==> config.mk <==
export PLATFORM = asap7
export DESIGN_NAME = ram_bist_ctrl
export DESIGN_NICKNAME = d
export VERILOG_FILES = /design/src/rtl/ram_bist_pkg.sv /design/src/rtl/ram_bist_addr_gen.sv /design/src/rtl/ram_bist_ctrl.sv
export SDC_FILE = /design/constraint.sdc
export NUM_CORES = 1
export LEC_CHECK = 0
export BUFFER_PORTS_ARGS = -buffer_cell BUFx2_ASAP7_75t_R
export CAP_MARGIN = 25
export CORE_UTILIZATION = 45
export CORNER = TC
export DETAILED_ROUTE_END_ITERATION = 12
export HOLD_SLACK_MARGIN = 6.0
export MAX_ROUTING_LAYER = M5
export PLACE_DENSITY_LB_ADDON = 0.25
export SLEW_MARGIN = 0
export SYNTH_ARGS = -nofsm -noshare
export SYNTH_HDL_FRONTEND = slang
export SYNTH_HIERARCHICAL = 1
export SYNTH_MINIMUM_KEEP_SIZE = 0
export SYNTH_SLANG_ARGS = --single-unit
==> constraint.sdc <==
# times in ps, capacitances in fF
create_clock -name clk -period 348 [get_ports clk]
set_clock_uncertainty 15 [all_clocks]
set_input_delay 0 -clock clk [delete_from_list [all_inputs] [get_ports clk]]
set_output_delay 0 -clock clk [all_outputs]
set_load 0.5 [all_outputs]
==> src/rtl/ram_bist_pkg.sv <==
// Shared encodings for the RAM March BIST: FSM states, March element table, and
// the read-latency range check.
package ram_bist_pkg;

  typedef enum logic [2:0] {
    ST_IDLE,
    ST_E0_WR,
    ST_RD,
    ST_WR,
    ST_FIN,
    ST_DONE
  } state_e;

  // Per-element attributes, indexed by element number (bit 0 = el0 ... bit 3 = el3).
  localparam logic [3:0] EL_DOWN    = 4'b0100;  // el2 walks addresses downward
  localparam logic [3:0] EL_EXP_INV = 4'b0100;  // el2 expects ~BG, el1/el3 expect BG
  localparam logic [3:0] EL_HAS_WR  = 4'b0110;  // el1/el2 follow each read with a write
  localparam logic [3:0] EL_WR_INV  = 4'b0010;  // el1 writes ~BG, el2 writes BG back

  function automatic bit rd_lat_ok(input int lat);
    return (lat >= 0) && (lat <= 3);
  endfunction

endpackage

==> src/rtl/ram_bist_addr_gen.sv <==
// Up/down address counter for the March walk: loads 0 or all-ones, and flags
// the terminal address for the current direction.
module ram_bist_addr_gen #(
  parameter int ADDR_W = 3
) (
  input  logic              clk,
  input  logic              reset,
  input  logic              load_i,
  input  logic              load_down_i,
  input  logic              step_i,
  input  logic              down_i,
  output logic [ADDR_W-1:0] addr_o,
  output logic              term_o
);

  localparam logic [ADDR_W-1:0] ONE = {{(ADDR_W-1){1'b0}}, 1'b1};

  logic [ADDR_W-1:0] addr_q, addr_d;

  always_comb begin
    addr_d = addr_q;
    if (load_i) begin
      addr_d = load_down_i ? '1 : '0;
    end else if (step_i) begin
      addr_d = down_i ? (addr_q - ONE) : (addr_q + ONE);
    end
  end

  always_ff @(posedge clk) begin
    if (!reset) addr_q <= '0;
    else        addr_q <= addr_d;
  end

  assign addr_o = addr_q;
  assign term_o = down_i ? (addr_q == '0) : (addr_q == '1);

endmodule

==> src/rtl/ram_bist_ctrl.sv <==
// March BIST initiator for a small synchronous RAM: writes BG, then read/invert,
// reverse read/invert and a final read, reporting pass and the first mismatch.
//
//   state    | meaning
//   IDLE     | waiting for start
//   E0_WR    | el0: ascending write of BG, one cycle per address
//   RD       | el1/el2: hold address RD_LAT+1 cycles, compare in the last
//   WR       | el1/el2: write the inverted value to the same address
//   FIN      | el3: ascending read-only compare against BG
//   DONE     | one-cycle done pulse, then back to IDLE
module ram_bist_ctrl
  import ram_bist_pkg::*;
#(
  parameter int                ADDR_W = 3,
  parameter int                DATA_W = 8,
  parameter int                RD_LAT = 1,
  parameter logic [DATA_W-1:0] BG     = 8'hA5
) (
  input  logic              clk,
  input  logic              reset,
  input  logic              start,
  output logic              busy,
  output logic              done,
  output logic              pass,
  output logic [ADDR_W-1:0] fail_addr,
  output logic [DATA_W-1:0] fail_data,
  output logic [DATA_W-1:0] fail_exp,
  output logic              ram_write_en,
  output logic [ADDR_W-1:0] ram_addr,
  output logic [DATA_W-1:0] ram_data_in,
  input  logic [DATA_W-1:0] ram_data_out
);

  if (!rd_lat_ok(RD_LAT)) begin : g_rd_lat_bad
    $error("ram_bist_ctrl: RD_LAT must be within 0..3");
  end

  localparam logic [1:0] RD_LAST = RD_LAT[1:0];

  state_e            state_q;
  logic [1:0]        el_q, rd_cnt_q, el_nx;
  logic              busy_q, done_q, pass_q, we_q;
  logic [ADDR_W-1:0] fail_addr_q;
  logic [DATA_W-1:0] fail_data_q, fail_exp_q, din_q, exp_val;
  logic              ag_load, ag_load_down, ag_step, ag_down, ag_term;
  logic [ADDR_W-1:0] addr;
  logic              rd_last, mismatch;

  assign el_nx    = el_q + 2'd1;
  assign rd_last  = (rd_cnt_q == RD_LAST);
  assign exp_val  = EL_EXP_INV[el_q] ? ~BG : BG;
  assign mismatch = (ram_data_out != exp_val);

  always_comb begin
    ag_load      = 1'b0;
    ag_load_down = 1'b0;
    ag_step      = 1'b0;
    ag_down      = EL_DOWN[el_q];
    unique case (state_q)
      ST_IDLE: ag_load = start;
      ST_E0_WR, ST_WR: begin
        if (ag_term) begin
          ag_load      = 1'b1;
          ag_load_down = EL_DOWN[el_nx];
        end else begin
          ag_step = 1'b1;
        end
      end
      ST_FIN:  ag_step = rd_last && !mismatch && !ag_term;
      default: ;
    endcase
  end

  ram_bist_addr_gen #(.ADDR_W(ADDR_W)) u_addr_gen (
    .clk        (clk),
    .reset      (reset),
    .load_i     (ag_load),
    .load_down_i(ag_load_down),
    .step_i     (ag_step),
    .down_i     (ag_down),
    .addr_o     (addr),
    .term_o     (ag_term)
  );

  always_ff @(posedge clk) begin
    if (!reset) begin
      state_q     <= ST_IDLE;
      el_q        <= '0;
      rd_cnt_q    <= '0;
      busy_q      <= 1'b0;
      done_q      <= 1'b0;
      pass_q      <= 1'b0;
      we_q        <= 1'b0;
      din_q       <= '0;
      fail_addr_q <= '0;
      fail_data_q <= '0;
      fail_exp_q  <= '0;
    end else begin
      done_q <= 1'b0;
      unique case (state_q)
        ST_IDLE: begin
          if (start) begin
            busy_q  <= 1'b1;
            pass_q  <= 1'b0;
            el_q    <= '0;
            we_q    <= 1'b1;
            din_q   <= BG;
            state_q <= ST_E0_WR;
          end
        end
        ST_E0_WR: begin
          if (ag_term) begin
            el_q     <= el_nx;
            we_q     <= 1'b0;
            rd_cnt_q <= '0;
            state_q  <= ST_RD;
          end
        end
        ST_RD, ST_FIN: begin
          if (!rd_last) begin
            rd_cnt_q <= rd_cnt_q + 2'd1;
          end else if (mismatch) begin
            fail_addr_q <= addr;
            fail_data_q <= ram_data_out;
            fail_exp_q  <= exp_val;
            pass_q      <= 1'b0;
            busy_q      <= 1'b0;
            done_q      <= 1'b1;
            state_q     <= ST_DONE;
          end else if (state_q == ST_RD) begin
            we_q    <= 1'b1;
            din_q   <= EL_WR_INV[el_q] ? ~BG : BG;
            state_q <= ST_WR;
          end else if (ag_term) begin
            pass_q  <= 1'b1;
            busy_q  <= 1'b0;
            done_q  <= 1'b1;
            state_q <= ST_DONE;
          end else begin
            rd_cnt_q <= '0;
          end
        end
        ST_WR: begin
          we_q     <= 1'b0;
          rd_cnt_q <= '0;
          if (ag_term) begin
            el_q    <= el_nx;
            state_q <= EL_HAS_WR[el_nx] ? ST_RD : ST_FIN;
          end else begin
            state_q <= ST_RD;
          end
        end
        ST_DONE: state_q <= ST_IDLE;
        default: state_q <= ST_IDLE;
      endcase
    end
  end

  assign busy         = busy_q;
  assign done         = done_q;
  assign pass         = pass_q;
  assign fail_addr    = fail_addr_q;
  assign fail_data    = fail_data_q;
  assign fail_exp     = fail_exp_q;
  assign ram_write_en = we_q;
  assign ram_addr     = addr;
  assign ram_data_in  = din_q;

endmodule
==> results by stage, run 1 <==
CTS:
- The clock net sink count is 29.
- The clock slew at the register clock pins of the worst setup and hold paths is 27 ps.
- The TritonCTS clock tree is built.
- The number of buffers inserted during clock tree synthesis is 5.
- The H-tree depth is 2.
- Once the clock tree was built, the setup fixing pass inserted 0 buffers.
- The source-to-sink clock delay at the later pin of the worst-skew pair is 49 ps.
- The number of buffers between clock root and the deepest sink is 2.
- The clock root buffer master is BUFx2_ASAP7_75t_R.

Floorplanning:
- 45 I/O pins were placed.
- Measured along the y axis, the die boundary spans 9.56 um.
- The horizontal die dimension is 9.56 um.
- The die area is 91.3 sq um.
- The floorplan step defined a core boundary enclosing 54.7 sq um.
- The starting density of the core is 47.0%.
- The floorplan has 27 rows.

Job:
- Across the run, the number of max-cap violations was 0.

Logic synthesis:
- The flip-flop cell with the highest count after synthesis is DFFHQNx1_ASAP7_75t_R.
- The Yosys step of the flow raised 33 warnings.
- The area fraction in compound gates after synthesis is 24.2%.
- When the netlist entered floorplanning its net count stood at 235.
- The basic-gate share of the synthesized area counting and, or, nand and nor cells is 24.8%.
- The number of different library cells used by synthesis comes to 35.
- The register bit total from synthesis is 29.
- The synthesized area divided by synthesized cell count is 0.115 sq um.
- Sequential elements use 32.9% of the synthesized area.
- Of the total synthesized cell area, the portion taken by full adders, half adders and majority gates is 0.794%.
- The largest family of logic cells by synthesized area is simple AND/OR/NAND/NOR gates.
- The area of the mapped netlist is 25.7 sq um.
- The xor and xnor fraction of the mapped netlist area is 2.61%.
- The async set-or-reset flop fraction in the synthesized netlist is 0%.
- Synthesis produced 223 cells.

STA:
- The count of pins over their slew limit was 0.
- The post-layout minimum cycle time is 339 ps.
- Derived from the worst setup path, the maximum achievable clock frequency is 2.95 GHz.
- Setup repair after global routing left no endpoint under its margin.
- On the final layout, the worst hold slack is 8.34 ps.
- Setup slack closes at 9.43 ps.
- For the pin with the worst max-slew slack, the measured transition is 112 ps.
- The number of hold violations in the final report is 0.
- The part of the cycle the worst path needs is 97.3%.
- Measured against its own limit, the worst slew margin works out to 65.2%.
- The total of endpoints with negative setup slack in the final report is 0.

GRT:
- Across every metal layer, demand over resource in global routing totals 9.08%.
- The via count of the first global-routing pass is 1896.
- The wire length of the first global-routing pass is 813 um.
- The maximum number of pins on one net before global-route repair is 33.
- The total overflow left after global routing is 0.

Layout:
- For this run, the number of standard cells in the final layout without fillers is 338.
- After filler insertion, the fill cell instance count of the layout stands at 308.
- Leaving out fill and tap cells, the most frequent cell in the layout is BUFx2_ASAP7_75t_R.
- The fraction of layout instances using a drive strength above 1 is 47.9%.
- From synthesis to final layout, the design area changed by 24.5%.
- The number of antenna diodes in the final layout is 0.
- For this run, the post-layout net count is 296.
- The area of all placed cells without fillers is 32.0 sq um.
- The library cells used most frequently in the layout, excluding fill and tap cells, are 68 x BUFx2_ASAP7_75t_R, 40 x INVx1_ASAP7_75t_R, 29 x DFFHQNx1_ASAP7_75t_R, 16 x NAND2x1_ASAP7_75t_R, 16 x OA211x2_ASAP7_75t_R.

Critical path:
- The launching element type of the critical path is a flop.
- Traced cell by cell, the critical path runs through INVx2 -> AND2x4 -> INVx3 -> OR4x1 -> NAND2x2 -> INVx2 -> AO21x1 -> AO21x1 -> AO32x1 -> AO21x1 -> OA211x2.
- The largest fanout on the critical path is 5.
- The launch point of the worst reg-to-reg path is el_q[1].
- The largest individual stage delay along the critical path comes from the cell DFFHQNx1_ASAP7_75t_R.
- The largest stage delay on the critical path is 60 ps.
- For the worst setup path, the data required time is 378 ps.
- On the critical path the largest part of the delay comes from compound AO/OA/AOI/OAI gates.
- By instance count, the cell type seen most on the critical path is AO21x1_ASAP7_75t_R.
- The setup path with the least slack is of type flop to flop.
- STA classifies the critical path endpoint as a flop.
- Setup slack on the worst reg-to-reg path comes out at 9 ps.
- The endpoint of the lowest-slack register-to-register path is rd_cnt_q[0].
- The number of buffer and inverter instances along the worst setup path is 3.
- Data arrives at the worst endpoint at 369 ps.
- The depth of the worst register-to-register path is 11.

Routing:
- After detailed routing, the number of vias per cell comes to 6.10.
- The first detailed-routing pass took 2 iterations.
- The starting DRC count in detailed routing is 57.
- The number of remaining DRC errors is 0.
- The count of nets left with antenna violations after detail routing is 0.
- The overall via count from detail_route is 2062.
- The final layout contains routed wiring with a total length of 498 um.
- The average wire length per cell after detail routing is 1.47 um.

Placement:
- Summed over all nets, the half-perimeter wirelength after detailed placement is 383 um.
- After detailed placement, the total cell area comes to 30.1 sq um.
- The number of input and output port buffers inserted is 44.
- The instance count after placement with tap cells included is 313.
- The congestion estimate from routability-driven global placement came to 0.517.
- Prior to clock tree synthesis, the placed netlist has a worst setup slack of 6.60 ps.

Hold path:
- For hold timing, the worst endpoint is fail_data[5].
- In this run the most critical hold path is launched from ram_data_out[5].
- The hold path depth is 5.
- In this run the worst hold path is classified as input port to flop.

Power:
- VDD sags by at most 0.00315 V.
- The analysis attributes to cell leakage a power of 31.9 nW.
- Dividing total power by cell area gives a power density of 13700 mW/mm^2.
- The design draws 0.439 mW.

Status:
- The flow ran to the end, and the final reports show no timing, DRC or antenna violations.
-- repair_timing --
action | in CTS | in global routing
endpoints found under the hold margin | 19 | 0
resized for setup | 0 | 2
hold buffers | 18 | 0
endpoints found under the setup margin | 0 | 2
-- registers in the layout, summed over array words and instances, names as in the netlist --
register,count
busy,1
done,1
el_q,2
fail_addr,3
fail_data,8
fail_exp,2
pass,1
ram_data_in,2
ram_write_en,1
rd_cnt_q,2
state_q,3
u_addr_gen/addr_o,3
-- layer usage --
| layer | routed length [um] | global-route usage (%) | vias to the layer above | part of all wire, % |
|---|---|---|---|---|
| M2 | 199 | 15.5 | 1074 | 40 |
| M5 | 21 | 2.50 | 0 | 4.2 |
| M3 | 232 | 13.3 | 104 | 47 |
| M4 | 45 | 2.80 | 29 | 9.0 |
| M1 | - | - | 855 | - |
| M6 | 0 | - | 0 | 0 |
| M7 | 0 | - | - | 0 |
-- cells by family (layout without fill, tap and decap cells) --
| kind of cell | Yosys count | after routing |
|---|---|---|
| buf+inv | 67 | 128 |
| fa+ha+maj | 1 | 1 |
| xor+xnor | 4 | 4 |
| compound gates | 54 | 54 |
| flops | 29 | 29 |
| simple gates | 68 | 68 |
-- how the worst max path moves through the flow --
stage                  from                   end  slack [ps]  cells after the start
finish              el_q[1]           rd_cnt_q[0]           9                     11
global placement    el_q[1]  u_addr_gen/addr_o[2]          13                     10
CTS                 el_q[1]  u_addr_gen/addr_o[2]           4                     10
detailed placement  el_q[1]  u_addr_gen/addr_o[2]           7                     10
global route        el_q[1]           rd_cnt_q[0]         0.7                     11
floorplan           el_q[1]           rd_cnt_q[0]          -2                     12
-- layout make-up --
| type | instances | area, sq um | share of cell area (%) |
|---|---|---|---|
| sequential | 29 | 8.46 | 26.4 |
| tap | 54 | 1.57 | 4.92 |
| multi-input combinational | 127 | 13.6 | 42.6 |
| clock buffer | 7 | 0.554 | 1.73 |
| inverter | 45 | 2.06 | 6.42 |
| timing repair buffer | 76 | 5.74 | 17.9 |
-- report_power, final --
part           internal, mW  leakage (nW)  total [mW]  switching (mW)
clock                0.0227         0.546      0.0549          0.0322
combinational         0.117          24.9       0.234           0.117
sequential            0.137          6.42       0.150          0.0136
total                 0.276          31.9       0.439           0.163
-- cells in the mapped netlist, types with 2 or more instances --
cell type	n	area (sq um)
AND2x4_ASAP7_75t_R	2	0.292
INVx2_ASAP7_75t_R	2	0.117
BUFx6f_ASAP7_75t_R	2	0.292
AOI211x1_ASAP7_75t_R	2	0.350
AND2x2_ASAP7_75t_R	8	0.700
AND4x1_ASAP7_75t_R	2	0.204
DFFHQNx1_ASAP7_75t_R	29	8.46
OR4x1_ASAP7_75t_R	10	1.02
OR3x1_ASAP7_75t_R	4	0.350
NOR2x1_ASAP7_75t_R	5	0.437
AND3x1_ASAP7_75t_R	15	1.31
OR4x2_ASAP7_75t_R	3	0.350
OAI21x1_ASAP7_75t_R	3	0.350
AO32x1_ASAP7_75t_R	2	0.233
NAND2x1_ASAP7_75t_R	17	1.49
AOI21x1_ASAP7_75t_R	3	0.350
INVx1_ASAP7_75t_R	43	1.88
OA21x2_ASAP7_75t_R	10	1.02
BUFx2_ASAP7_75t_R	19	1.39
AO21x1_ASAP7_75t_R	12	1.05
OA211x2_ASAP7_75t_R	16	1.87
-- tightest hold or removal path, stage by stage --
cell and delay, ps:
BUFx2_ASAP7_75t_R 15, BUFx2_ASAP7_75t_R 19, INVx1_ASAP7_75t_R 13, NAND2x1_ASAP7_75t_R 10
OA211x2_ASAP7_75t_R 32
-- stage by stage --
step,utilization (%),TNS (ps)
6_report,58.5,0
3_5_place_dp,54.9,0
2_1_floorplan,-,-1.59
4_1_cts,58.4,0
5_1_grt,58.5,0
3_3_place_gp,54.9,0
No activity file was read; power rests on OpenSTA's default activity.
==> run 2: changes to the inputs <==
--- a/config.mk
+++ b/config.mk
@@ -7,6 +7,7 @@
 export LEC_CHECK = 0
 export BUFFER_PORTS_ARGS = -buffer_cell BUFx2_ASAP7_75t_R
 export CAP_MARGIN = 25
+export CORE_ASPECT_RATIO = 0.7
 export CORE_UTILIZATION = 45
 export CORNER = TC
 export DETAILED_ROUTE_END_ITERATION = 12
==> results by stage, run 2 (synthesized netlist as in run 1, its figures left out) <==
Floorplanning:
- The placement row count is 23 (-15%).
- The horizontal die dimension is 11.0 um (+15%).
- The die area is 91.8 sq um (+0.54%).
- The top-level I/O count came to 45 (unchanged).
- The die outline height was 8.32 um (-13%).
- The standard cell core area is 55.7 sq um (+1.7%).
- The starting density of the core is 46.2% (-0.80 points).

Layout:
- The final cell utilization of the core is 58.1% (-0.39 points).
- The final cell count without fillers came to 335 (-0.89%).
- The count of filler cells inserted in the layout is 299 (-2.9%).
- The fraction of layout instances using a drive strength above 1 was 48.8% (+0.90 points).
- Leaving out fill and tap cells, the most frequent cell in the layout is BUFx2_ASAP7_75t_R.
- The final-stage net count is 300 (+1.4%).
- The area growth from synthesis to layout is 25.8%.
- The number of diodes added for antenna fixing is 0 (unchanged).
- In the layout the commonest cells are 69 x BUFx2_ASAP7_75t_R, 40 x INVx1_ASAP7_75t_R, 29 x DFFHQNx1_ASAP7_75t_R.
- The number of flip-flops in the largest register came to 8 (unchanged).

STA:
- Setup repair after global routing left no endpoint under its margin.
- The number of hold violations in the final report was 0 (unchanged).
- The part of the cycle the worst path needs is 97.8% (+0.48 points).
- The count of pins over their slew limit is 0 (unchanged).
- The maximum clock frequency is 2.94 GHz (-0.49%).
- The actual transition at the worst max-transition pin was 113 ps (+1.88 ps).
- The total of endpoints with negative setup slack in the final report came to 0 (unchanged).
- The worst relative slew slack is 64.6% (-0.59 points).
- The post-layout minimum cycle time was 340 ps (+1.67 ps).

Critical path:
- Grouping stages by cell kind, the critical path spends the most delay in compound AO/OA/AOI/OAI gates.
- The number of buffer and inverter instances along the worst setup path was 3 (unchanged).
- The beginning of the critical path is el_q[1].
- The largest fanout on the critical path is 5 (unchanged).
- The required time of the critical path is 379 ps (about the same).
- STA classifies the critical path endpoint as a flop.
- In this run the critical register-to-register path is launched from el_q[1].
- The most numerous cell type found on the critical path is AO21x1_ASAP7_75t_R.
- The category of the critical setup timing path is flop to flop.
- STA classifies the critical path startpoint as a flop.
- The signal on the critical path passes through INVx2 -> AND2x4 -> INVx3 -> OR4x1 -> NAND2x2 -> INVx2 -> AO21x1 -> AO21x1 -> AO32x1 -> AO21x1 -> OA211x2.
- The arrival time of data at the critical path endpoint is 371 ps (+2 ps).
- The worst-path cell with the longest stage delay is DFFHQNx1_ASAP7_75t_R.
- The largest stage delay on the critical path is 61 ps (about the same).

CTS:
- The clock slew at the register clock pins of the worst setup and hold paths is 28 ps (+2 ps).
- The clock net sink count came to 29 (unchanged).
- The H-tree depth was 2 (unchanged).
- The source-to-sink clock delay at the later pin of the worst-skew pair is 49 ps (about the same).
- The number of buffers inserted during clock tree synthesis is 5 (unchanged).
- TritonCTS built the clock tree.
- The tree is rooted in a BUFx2_ASAP7_75t_R.
- The number of buffers between clock root and the deepest sink was 2 (unchanged).

GRT:
- The via count of the first global-routing pass came to 1897 (+0.053%).
- The wire length of the first global-routing pass was 861 um (+5.9%).
- The sum of overflow across all layers after global routing is 0 (unchanged).
- The overall track demand over capacity in global routing was 9.55% (+0.47 points).
- The maximum number of pins on one net before global-route repair was 33 (unchanged).

Routing:
- The count of nets left with antenna violations after detail routing came to 0 (unchanged).
- The number of optimization iterations in the first detailed-route pass is 3 (+1).
- The average wire length per cell after detail routing is 1.56 um (+5.6%).
- The starting DRC count in detailed routing is 44 (-23%).
- The number of remaining DRC errors is 0 (unchanged).
- The overall via count from detail_route is 2063 (+0.048%).
- The routed wire length came to 521 um (+4.6%).
- The post-detailed-route via-to-cell ratio is 6.16 (+0.94%).

Placement:
- The half-perimeter wire length of the detailed placement result is 398 um (+3.8%).
- The instance count after placement with tap cells included is 307 (-1.9%).
- The final weighted congestion in routability-driven placement is 0.587 (+13%).
- The number of input and output port buffers inserted came to 44 (unchanged).

Power:
- The standby leakage power is 32.8 nW (+2.9%).
- The largest voltage drop on the vdd net was 0.00647 V (+110%).
- The power per unit of standard cell area was 14100 mW/mm^2 (+2.8%).
- The total power was 0.456 mW (+3.9%).

Hold path:
- The worst min-delay path category is input port to flop.
- The startpoint of the worst hold path is ram_data_out[0].

Status:
- The flow ran to the end, and the final reports show no timing, DRC or antenna violations.

Job:
- The reported max-cap violation count came to 0 (unchanged).
==> run 2: cell count changes in the layout (fill, tap and decap cells not counted) <==
cell	previous run	this run
BUFx10_ASAP7_75t_R	0	1
BUFx4f_ASAP7_75t_R	1	2
BUFx2_ASAP7_75t_R	68	69
BUFx3_ASAP7_75t_R	14	16
==> run 2: layout make-up <==
| cell class | instances | area, sq um | area share (%) |
|---|---|---|---|
| multi-input combinational | 127 | 13.6 | 42.1 |
| sequential | 29 | 8.46 | 26.1 |
| timing repair buffer | 80 | 6.07 | 18.8 |
| inverter | 45 | 2.06 | 6.36 |
| tap | 46 | 1.34 | 4.15 |
| clock buffer | 8 | 0.802 | 2.48 |
==> run 2: repair_timing <==
item,CTS,global route
gates resized for setup,0,2
setup endpoints to repair,0,3
hold endpoints to repair,21,0
hold buffers,20,0
setup buffers,0,0
==> run 2: stage by stage <==
stage | hold slack (ps) | setup TNS [ps] | setup slack [ps] | cell area [sq um]
2_1_floorplan | -11.9 | -1.59 | -1.59 | 25.8
3_3_place_gp | 38.5 | 0 | 13.4 | 30.0
3_5_place_dp | 38.1 | 0 | 7.38 | 30.0
4_1_cts | 6.29 | 0 | 3.87 | 32.3
5_1_grt | 8.36 | 0 | 0.176 | 32.3
6_report | 8.69 | 0 | 7.76 | 32.3
==> run 2: path summary, 6_finish.rpt <==
| check | cells past startpoint | slack, ps | endpoint |
|---|---|---|---|
| setup / recovery | 11 | 8 | rd_cnt_q[0] |
| hold reg to reg | 1 | 43 | ram_data_in[5] |
| hold / removal | 5 | 9 | fail_data[0] |
| setup reg to reg | 11 | 8 | rd_cnt_q[0] |
==> run 2: where the power goes <==
group          internal [mW]  leakage [nW]  switching, mW
clock                 0.0370         0.921         0.0347
sequential             0.137          6.42         0.0149
combinational          0.117          25.4          0.116
==> run 2: worst register-to-register path: cells and delay by family, from the launching register on <==
family / cells / stage delay [ps]
DFF: 1 / 61
buffers and inverters: 3 / 37
AOI/OAI and AO/OA: 5 / 139
and+or+nand+nor: 3 / 86
==> run 2: metal layers <==
metal / part of all wire (%) / wire length, um / GRT usage, % / vias to the layer above
M4: 11 / 57 / 3.11 / 33
M3: 41 / 215 / 12.5 / 140
M1: - / - / - / 864
M6: 0 / 0 / - / 0
M7: 0 / 0 / - / -
M2: 43 / 224 / 17.6 / 1026
M5: 4.6 / 24 / 2.78 / 0
==> run 3: changes to the inputs <==
--- a/config.mk
+++ b/config.mk
@@ -8,6 +8,7 @@
 export BUFFER_PORTS_ARGS = -buffer_cell BUFx2_ASAP7_75t_R
 export CAP_MARGIN = 25
 export CORE_ASPECT_RATIO = 0.7
+export CORE_MARGIN = 2
 export CORE_UTILIZATION = 45
 export CORNER = TC
 export DETAILED_ROUTE_END_ITERATION = 12
==> constraint.sdc (replaced) <==
# times in ps, capacitances in fF
create_clock -name clk -period 410 [get_ports clk]
set_clock_uncertainty 15 [all_clocks]
set_input_delay 0 -clock clk [delete_from_list [all_inputs] [get_ports clk]]
set_output_delay 0 -clock clk [all_outputs]
set_load 0.5 [all_outputs]
==> results by stage, run 3 (synthesized netlist as in run 1, its figures left out) <==
Routing:
- The starting DRC count in detailed routing is 33 (-25%).
- The length of routed M3 wiring is 234 um (+8.8%).
- The post-detailed-route via-to-cell ratio is 6.32 (+2.7%).
- The routed wire length is 575 um (+10%).
- The M2 layer wirelength in the final routing is 240 um (+7.1%).
- The count of nets left with antenna violations after detail routing came to 0 (unchanged).
- The number of optimization iterations in the first detailed-route pass is 2 (-1).
- The number of remaining DRC errors was 0 (unchanged).
- The overall via count from detail_route is 2055 (-0.39%).
- The total length of routed M4 wires is 68 um (+19%).
- The average wire length per cell after detail routing was 1.77 um (+14%).

Layout:
- The library cell used most frequently in the layout, excluding fill and tap cells, is BUFx2_ASAP7_75t_R.
- The fraction of layout instances using a drive strength above 1 is 45.6% (-3.2 points).
- The area of all placed cells without fillers is 31.3 sq um (-3.3%).
- The number of flip-flops in the largest register is 8 (unchanged).
- The total area of sequential cells came to 8.46 sq um (unchanged).
- Leaving out fill and tap cells, the most frequent cells in the layout are 72 x BUFx2_ASAP7_75t_R, 43 x INVx1_ASAP7_75t_R, 29 x DFFHQNx1_ASAP7_75t_R, 17 x NAND2x1_ASAP7_75t_R, 16 x OA211x2_ASAP7_75t_R.
- The count of filler cells inserted in the layout came to 289 (-3.3%).
- The multi-input combinational cell area is 13.5 sq um (-0.96%).
- The final cell utilization of the core is 58.7% (+0.61 points).
- The area growth from synthesis to layout is 21.6%.
- The number of diodes added for antenna fixing is 0 (unchanged).
- The final-stage net count is 292 (-2.7%).
- The final cell count without fillers is 325 (-3.0%).

Floorplanning:
- The die outline height is 10.3 um (+24%).
- The standard cell core area was 53.2 sq um (-4.3%).
- The horizontal die dimension was 13.0 um (+18%).
- The starting density of the core is 48.3% (+2.1 points).
- The top-level I/O count is 45 (unchanged).
- The placement row count was 22 (-4.3%).
- The die area was 135 sq um (+47%).

CTS:
- The number of buffers inserted during clock tree synthesis is 5 (unchanged).
- The source-to-sink clock delay at the later pin of the worst-skew pair is 52 ps (+2 ps).
- The clock slew at the register clock pins of the worst setup and hold paths was 31 ps (+3 ps).
- Clock tree synthesis selected as its root buffer the cell BUFx2_ASAP7_75t_R.
- The TritonCTS clock tree is built.
- The clock net sink count is 29 (unchanged).
- The number of buffers between clock root and the deepest sink is 2 (unchanged).
- The number of buffers added for setup after CTS is 0 (unchanged).
- The H-tree depth is 2 (unchanged).

GRT:
- The overall track demand over capacity in global routing was 6.86% (-2.7 points).
- The sum of overflow across all layers after global routing came to 0 (unchanged).
- The maximum number of pins on one net before global-route repair is 33 (unchanged).
- The via count of the first global-routing pass is 1875 (-1.2%).
- The wire length of the first global-routing pass is 921 um (+7.0%).

Placement:
- The minimum setup slack after placement is 46.7 ps (+39.3 ps).
- The instance count after placement with tap cells included is 294 (-4.2%).
- The number of input and output port buffers inserted was 44 (unchanged).
- The area after detailed placement is 28.9 sq um (-3.8%).
- The final weighted congestion in routability-driven placement came to 0.605 (+3.1%).
- The half-perimeter wire length of the detailed placement result was 432 um (+8.6%).

STA:
- The worst setup slack after layout is 41.0 ps (+33.2 ps).
- The worst relative slew slack is 65.8% (+1.3 points).
- The count of pins over their slew limit is 0 (unchanged).
- The total negative slack is 0 ps (unchanged).
- The actual transition at the worst max-transition pin is 109 ps (-4.09 ps).
- Setup repair after global routing left no endpoint under its margin.
- The post-layout minimum cycle time came to 369 ps (+28.8 ps).
- The worst hold margin is 15.7 ps (+7.05 ps).
- The number of hold violations in the final report is 0 (unchanged).
- The maximum clock frequency came to 2.71 GHz (-7.8%).
- The total of endpoints with negative setup slack in the final report came to 0 (unchanged).
- The part of the cycle the worst path needs is 90.0% (-7.8 points).

Status:
- The run finished with clean final reports.

Critical path:
- The type of element capturing the critical path is a flop.
- The critical path is of the flop to flop type.
- The worst setup path is launched from a flop.
- The arrival time of data at the critical path endpoint is 403 ps (+32 ps).
- The required time of the critical path is 444 ps (+65 ps).
- The largest fanout on the critical path was 7 (+2).

Power:
- The largest voltage drop on the vdd net is 0.00490 V (-24%).
- The power per unit of standard cell area is 12100 mW/mm^2 (-14%).
- The total power was 0.379 mW (-17%).
- The standby leakage power was 30.3 nW (-7.7%).

Job:
- The reported max-cap violation count was 0 (unchanged).

Hold path:
- The worst min-delay path category is input port to flop.
==> run 3: cell count changes in the layout (fill, tap and decap cells not counted), moves of 2 or more <==
cell                delta
INVx1_ASAP7_75t_R      +3
BUFx4f_ASAP7_75t_R     -2
BUFx2_ASAP7_75t_R      +3
BUFx3_ASAP7_75t_R     -11
INVx2_ASAP7_75t_R      -2
==> run 3: path summary, 6_finish.rpt <==
path	startpoint	endpoint	slack (ps)	cells after the start
setup / recovery	el_q[1]	u_addr_gen/addr_o[2]	41	10
hold / removal	ram_data_out[6]	fail_data[6]	16	6
setup reg to reg	el_q[1]	u_addr_gen/addr_o[2]	41	10
hold reg to reg	ram_data_in[5]	ram_data_in[5]	44	1
==> run 3: repair_timing <==
action                                 in CTS  in global routing
gates resized for setup                     0                  0
endpoints found under the hold margin      21                  0
hold buffers                               23                  0
setup endpoints to repair                   0                  0
==> run 3: area by class of cell <==
type | instances | share of cell area (%)
Tap cell | 44 | 4.10
Clock buffer | 6 | 1.82
Clock inverter | 2 | 0.466
Timing Repair Buffer | 72 | 17.0
Inverter | 45 | 6.39
Sequential cell | 29 | 27.1
Multi-Input combinational cell | 127 | 43.1
==> run 3: power by group <==
part / total [mW] / switching [mW] / internal [mW]
Sequential: 0.133 / 0.0174 / 0.116
Clock: 0.0568 / 0.0322 / 0.0245
Combinational: 0.188 / 0.0934 / 0.0951
Total: 0.379 / 0.143 / 0.235
==> run 3: critical path, cell delays in order, from the launching register on <==
cell and delay, ps:
DFFHQNx1_ASAP7_75t_R 57, INVx1_ASAP7_75t_R 18, AND2x2_ASAP7_75t_R 34, INVx1_ASAP7_75t_R 21, OR4x1_ASAP7_75t_R 42, NAND2x1_ASAP7_75t_R 21, BUFx3_ASAP7_75t_R 29, AO21x1_ASAP7_75t_R 39
INVx1_ASAP7_75t_R 23, AND5x1_ASAP7_75t_R 28, OR4x2_ASAP7_75t_R 39
==> run 3: per-layer routing <==
metal / vias to the layer above / track usage (%) / share of wire (%)
M1: 848 / - / -
M4: 35 / 2.16 / 12
M6: 0 / - / 0
M5: 0 / 2.33 / 5.4
M2: 1038 / 13.1 / 42
M3: 134 / 8.51 / 41
M7: - / - / 0
